### config.mk
export PLATFORM = ihp-sg13g2
export DESIGN_NAME = dm_access_ctrl
export DESIGN_NICKNAME = d
export VERILOG_FILES = /design/src/rtl/mem_pkg.sv /design/src/rtl/dm_lane_mux.sv /design/src/rtl/dm_access_ctrl.sv
export SDC_FILE = /design/constraint.sdc
export NUM_CORES = 1
export LEC_CHECK = 0
export BUFFER_PORTS_ARGS = -buffer_cell sg13g2_buf_4
export CAP_MARGIN = 25
export CORE_UTILIZATION = 40
export CTS_CLUSTER_SIZE = 4
export DETAILED_ROUTE_END_ITERATION = 12
export GPL_TIMING_DRIVEN = 0
export PLACE_DENSITY = 0.65
export SYNTH_ARGS = -nofsm -noshare
export SYNTH_HDL_FRONTEND = slang
export SYNTH_HIERARCHICAL = 1
export SYNTH_SLANG_ARGS = --single-unit
export TNS_END_PERCENT = 30
### constraint.sdc
create_clock -name clk -period 3.4 [get_ports clk]
set_input_delay 0.34 -clock clk [delete_from_list [all_inputs] [get_ports clk]]
set_output_delay 0.34 -clock clk [all_outputs]
set_load 0.005 [all_outputs]
### src/rtl/mem_pkg.sv
// mem_pkg: shared access-size and FSM encodings for the data-memory access path
package mem_pkg;
  localparam int DM_AW_DEF = 10;
  localparam logic [1:0] SZ_B = 2'b00;
  localparam logic [1:0] SZ_H = 2'b01;
  localparam logic [1:0] SZ_W = 2'b10;
  localparam logic [0:0] IDLE = 1'b0;
  localparam logic [0:0] MERGE = 1'b1;
endpackage

### src/rtl/dm_lane_mux.sv
// dm_lane_mux: big-endian sub-word load extract/extend and store merge
module dm_lane_mux import mem_pkg::*; (
  input  logic [31:0] old_word,
  input  logic [15:0] wsub,
  input  logic [1:0]  off,
  input  logic [1:0]  size,
  input  logic        sign_ext,
  output logic [31:0] rdata,
  output logic [31:0] merged
);
  logic [4:0]  sh;
  logic [31:0] aligned, mask, lane;
  always_comb begin
    sh = {off, 3'b000};
    // shifting left by the offset brings the addressed lane to the top bits
    aligned = old_word << sh;
    rdata = size == SZ_W ? old_word :
            size == SZ_H ? {{16{sign_ext & aligned[31]}}, aligned[31:16]} :
                           {{24{sign_ext & aligned[31]}}, aligned[31:24]};
    mask = (size == SZ_H ? 32'hFFFF_0000 : 32'hFF00_0000) >> sh;
    lane = (size == SZ_H ? {wsub, 16'h0} : {wsub[7:0], 24'h0}) >> sh;
    merged = (old_word & ~mask) | (lane & mask);
  end
endmodule

### src/rtl/dm_access_ctrl.sv
// dm_access_ctrl: load/store unit with read-modify-write sub-word stores and sticky error capture
module dm_access_ctrl import mem_pkg::*; #(
  parameter int DM_AW = DM_AW_DEF
) (
  input  logic             clk,
  input  logic             rst,
  input  logic             req,
  input  logic             wr,
  input  logic [1:0]       size,
  input  logic             sign_ext,
  input  logic [31:0]      addr,
  input  logic [31:0]      wdata,
  output logic [31:0]      rdata,
  output logic             stall,
  output logic             misalign,
  output logic             err_sticky,
  output logic [31:0]      err_addr,
  input  logic             err_clr,
  output logic [DM_AW-1:0] dm_addr,
  output logic [31:0]      dm_din,
  output logic             dm_we,
  input  logic [31:0]      dm_dout
);
  logic [0:0]       state_q, state_d;
  logic [31:0]      merge_q, err_addr_q, lane_rdata, merged;
  logic [DM_AW-1:0] addr_q;
  logic             err_sticky_q, idle, illegal, bad, sub_st, word_st;
  dm_lane_mux u_lane (
    .old_word(dm_dout),
    .wsub    (wdata[15:0]),
    .off     (addr[1:0]),
    .size    (size),
    .sign_ext(sign_ext),
    .rdata   (lane_rdata),
    .merged  (merged)
  );
  always_comb begin
    idle = state_q == IDLE;
    illegal = size == 2'b11 || (size == SZ_W && addr[1:0] != 2'b00) || (size == SZ_H && addr[0]);
    bad = !rst && idle && req && illegal;
    sub_st = !rst && idle && req && wr && !illegal && size != SZ_W;
    word_st = !rst && idle && req && wr && !illegal && size == SZ_W;
    state_d = sub_st ? MERGE : IDLE;
    stall = sub_st;
    misalign = bad;
    // MERGE writes only latched data, regardless of what the CPU drives now
    dm_we = !rst && (!idle || word_st);
    dm_addr = idle ? addr[DM_AW+1:2] : addr_q;
    dm_din = idle ? wdata : merge_q;
    rdata = (rst || bad) ? '0 : lane_rdata;
    err_sticky = err_sticky_q;
    err_addr = err_addr_q;
  end
  always_ff @(posedge clk) begin
    if (rst) begin
      state_q <= IDLE;
      merge_q <= '0;
      addr_q <= '0;
      err_sticky_q <= 1'b0;
      err_addr_q <= '0;
    end else begin
      state_q <= state_d;
      if (sub_st) begin
        merge_q <= merged;
        addr_q <= addr[DM_AW+1:2];
      end
      if (bad) begin
        err_sticky_q <= 1'b1;
        if (!err_sticky_q || err_clr) err_addr_q <= addr;
      end else if (err_clr) begin
        err_sticky_q <= 1'b0;
        err_addr_q <= '0;
      end
    end
  end
endmodule

Yosys cells after proc, flatten, opt, wreduce, memory -nomap -nowiden
Cells that the tools add are included.
Widths: inputs -> output; s select.
{"block": "totals", "reg_bits": 76, "wordCells": 53, "out_inout_bits": 110, "input_bits": 104}
{"block": "classes", "reduce_logical": 21, "shifts": 3, "eq_ne": 5, "n_bitwise": 6, "mux": 13}
{"cell": "$mux 32", "n": 7}
{"cell": "$and 32x32->32", "n": 2}
{"cell": "$shr 32x5->32", "n": 2}
{"cell": "$not 32->32", "n": 1}
{"cell": "$or 32x32->32", "n": 1}
{"cell": "$shl 32x5->32", "n": 1}
{"cell": "$mux 24", "n": 1}
{"cell": "$mux 16", "n": 1}
{"cell": "$logic_and 1x1->1", "n": 10}
{"cell": "$mux 10", "n": 1}
{"cell": "$logic_or 1x1->1", "n": 5}
{"cell": "$eq 2x2->1 const B", "n": 2}
{"cell": "$reduce_bool 2->1", "n": 2}
{"cell": "$logic_not 1->1", "n": 3}
{"cell": "$mux 1", "n": 3}
{"cell": "$eq 2x1->1 const B", "n": 1}
{"cell": "$ne 2x1->1 const B", "n": 1}
{"cell": "$ne 2x2->1 const B", "n": 1}
{"cell": "$reduce_and 2->1", "n": 1}
{"cell": "$and 1x1->1", "n": 1}
{"cell": "$not 1->1", "n": 1}

Longest topological paths before layout
{"block": "logic_depth", "ltp_word": 9, "ltp_mapped": 8}

Cells and area by module
The synthesis kept the hierarchy.
{"mod": "dm_access_ctrl", "area_each_um2": 7081.6, "seq_area_each_um2": 3723.1, "cells_per_inst": 431, "n_inst": 1}
{"mod": "dm_lane_mux", "area_each_um2": 2873.2, "seq_area_each_um2": 0.0, "cells_per_inst": 294, "n_inst": 1}

Worst setup path after synthesis
Ideal clock, no wire load.
{"block": "synth_timing", "path_kind": "input port to output port", "start": "in addr[1]", "end": "out rdata[21]", "path_slack_ns": 1.997, "required_ns": 3.060, "path_stages": 7, "t_arrival_ns": 1.063, "path_cell_list": "buf_8 > mux4_1 > and2_1 > nor2_2 > buf_8 > a21oi_1 > and2_1"}
{"item": "start, declared", "line": "dm_access_ctrl.sv:11", "source": "input logic [31:0] addr,"}
{"item": "$shl 32x5->32", "line": "dm_lane_mux.sv:16", "source": "aligned = old_word << sh;"}
{"item": "$and 1x1->1", "line": "dm_lane_mux.sv:18, dm_lane_mux.sv:19"}
{"item": "$mux 32", "line": "dm_lane_mux.sv:17", "source": "rdata = size == SZ_W ? old_word :"}
{"item": "via lane_rdata[21]", "line": "dm_access_ctrl.sv:25", "source": "logic [31:0] merge_q, err_addr_q, lane_rdata, merged;"}
{"item": "$mux 32", "line": "dm_access_ctrl.sv:50", "source": "rdata = (rst || bad) ? '0 : lane_rdata;"}
{"item": "end, declared", "line": "dm_access_ctrl.sv:13", "source": "output logic [31:0] rdata,"}
The timed path passes the listed nets, and every way through them passes these cells.

Final worst setup path
{"block": "layout_timing", "start": "in size[1]", "end": "out rdata[25]"}
{"item": "start, declared", "line": "dm_access_ctrl.sv:9", "source": "input logic [1:0] size,"}
{"item": "$eq 2x2->1", "line": "dm_lane_mux.sv:17"}
{"item": "$mux 32", "line": "dm_lane_mux.sv:17"}
{"item": "via lane_rdata[25]", "line": "dm_access_ctrl.sv:25"}
{"item": "$mux 32", "line": "dm_access_ctrl.sv:50"}
The timed path passes the listed nets, and every way through them passes these cells.

==> results.json <==
{
  "hp-class": "in2reg",
  "setup_tns_ns": 0,
  "gp_congestion": 0.5280,
  "dp_hpwl_um": 25290,
  "drive_gt1_frac": 0.2465,
  "cts.htree.levels": 4,
  "synthDistinctLibCells": 35,
  "cp_data_required_time_ns": 3.06,
  "clkSlewWorstSetupHoldPaths_ns": 0.03,
  "grt-ovfl-total": 0,
  "cts_buffer_depth": 2,
  "viasPerCell": 5.476,
  "whs_path_depth": 3,
  "ys_warn_count": 4,
  "antenna_found_initial": 0,
  "synth_xor_area_frac": 0.002916,
  "ff2ff_path_depth": 7,
  "startpoint_type": "primary input",
  "synthCells": 725,
  "leakagePower_uw": 0.6996,
  "pre_cts_slack_ns": 1.326,
  "max_stage_delay_ns": 0.20,
  "cts_buffers": 17,
  "fmax_mhz": 479.7,
  "skew_ns": 0.002338,
  "core_area_um2": 24400,
  "tap_cells": 0,
  "io_buffer_count": 213,
  "crit_path_top_delay_cell": "nor2b_1",
  "layout.nets": 1185,
  "worst_r2r_endpoint": "err_addr[4]",
  "path_delay_family": "buffers and inverters",
  "num_antenna_cells": 0,
  "r2r_start": "state_q",
  "first_global_vias": 6367,
  "cts_tree": "done",
  "num_rows": 41,
  "ys_seq_area_frac": 0.3740,
  "cts.sinks": 76,
  "vias": 5930,
  "cts_setup_buffers": 0,
  "synth_comb_area_leader": "simple AND/OR/NAND/NOR gates",
  "end_kind": "primary output",
  "syn_to_final_growth_pct": 47.84,
  "grt_pass1_wl_um": 44590,
  "finalCriticalPeriod_ns": 2.085,
  "die-area_um2": 37160,
  "setup_violations": 0,
  "worst-path-buf-inv": 8,
  "ant_nets": 0,
  "dr.pass1.iters": 4,
  "syn_area_um2": 9956,
  "rsz0062_at_grt": "false",
  "synth-simple-area-share": 0.2377,
  "die_x_um": 192.8,
  "status": "finished with violations",
  "ys.flop_type": "dfrbpq_1",
  "cp.arrival_ns": 1.74,
  "violations": "max-fanout violations",
  "cp_cell_sequence": "buf_4 -> buf_8 -> buf_1 -> nor2b_1 -> buf_2 -> buf_1 -> buf_1 -> buf_1 -> a21oi_1 -> and2_1 -> buf_4",
  "drv_cap": 0,
  "finalCritPeriodShare": 0.6131,
  "drv_fanout": 1,
  "cts-root-buf": "buf_8",
  "path_max_fanout": 8,
  "initial_core_util": 0.4080,
  "tightest_slew_ns": 0.4632,
  "grtUsageTotal": 0.1080,
  "path_class": "in2out",
  "mostFrequentLayoutCells": "215 x buf_4, 108 x nand2_1, 78 x buf_1, 78 x a21oi_1",
  "clock_latency_ns": 0.30,
  "r2r_slack_ns": 1.89,
  "final_util": 0.6032,
  "first_iter_violations": 272,
  "grt_max_degree": 17,
  "ctsResizeCount": 0,
  "hold_viol": 0,
  "ioPinCount": 214,
  "min_from": "addr[27]",
  "ys_ff_latch": 76,
  "power.density_nw_per_um2": 184.5,
  "final.setup.worst_slack_ns": 1.315,
  "holdBufCountCts": 0,
  "crit_path_frequent_cell": "buf_1",
  "syn_area_per_cell_um2": 13.73,
  "drc": 0,
  "die_y_um": 192.8,
  "slew_headroom": 0.8152,
  "worstHoldEndpoint": "err_addr[27]",
  "synth_mux_area_frac": 0.1114,
  "drv_slew": 0,
  "synth_compound_area_frac": 0.1765,
  "final_common_cell": "buf_4",
  "ir_drop_v": 0.008065,
  "routed_wl_um": 29910,
  "post_drt_wl_per_cell_um": 27.61
}
==> power breakdown <==
part           internal (uW)  total, uW  switching (uW)
Clock                    708       1020             309
Sequential              1240       1250            8.79
Combinational            234        445             211
==> cells by family after synthesis <==
family | Yosys count
AO/OA/AOI/OAI | 183
XOR/XNOR | 2
buffers and inverters | 123
flip-flops | 76
multiplexers | 60
other | 1
AND/OR/NAND/NOR | 280
==> synthesized netlist by cell type (all sizes together), types with 4 or more instances <==
library cell  count  share of area
nand2           108          0.079
a21oi            79          0.073
dfrbpq           76           0.37
o21ai            70          0.064
inv              67          0.037
mux2             59           0.11
buf              56          0.060
and2             46          0.042
nor2             45          0.034
nand3            40          0.036
a22oi            21          0.023
nand2b           12          0.012
a21o              9          0.011
nor4              8         0.0098
or3               8          0.010
a221oi            4         0.0058
==> area by class of cell <==
type / count / area [um2]
clock buffer: 17 / 749.3
buffer: 56 / 596.9
inverter: 67 / 366.5
multi-input combinational: 525 / 5262
fill: 1400 / 9682
timing repair buffer: 262 / 3447
clock inverter: 4 / 21.77
sequential: 76 / 3723
tie: 76 / 551.6
==> flip-flops by register name (all words and copies together) (netlist names) <==
| register | flops |
|---|---|
| addr_q | 10 |
| err_addr | 32 |
| err_sticky | 1 |
| merge_q | 32 |
| state_q | 1 |
==> how the worst max path moves through the flow <==
stage                 start        end  slack [ns]  cells after the start
CTS                 size[1]  rdata[30]        1.32                     11
floorplan           addr[1]  rdata[21]        2.00                      7
finish              size[1]  rdata[25]        1.32                     11
global placement    size[1]  rdata[14]        1.60                      7
global route        size[1]  rdata[22]        1.17                     11
detailed placement  size[1]  rdata[30]        1.33                     11
==> tightest hold or removal path: stages <==
cell	delay, ns
buf_4	0.06
nand3_1	0.03
o21ai_1	0.04
==> stage by stage <==
step | hold slack (ns) | total power [uW] | instances | instance area, um2
after floorplan | 0.2777 | 1464 | 800 | 10500
after global routing | 0.1732 | 2810 | 1083 | 14720
after global placement | 0.2875 | 1692 | 1013 | 13590
final | 0.1998 | 2715 | 1083 | 14720
after detailed placement | 0.2906 | 1706 | 1062 | 13950
after CTS | 0.1796 | 2731 | 1083 | 14720
==> per-layer routing <==
layer / wire [um] / part of all wire / up-vias / GRT usage
Metal1: - / - / 3145 / -
Metal2: 14910 / 0.50 / 2688 / 0.2543
Metal3: 14220 / 0.48 / 95 / 0.1839
Metal4: 744 / 0.025 / 2 / 0
Metal5: 35 / 0.0012 / - / 0
No activity file was read; power rests on OpenSTA's default activity.
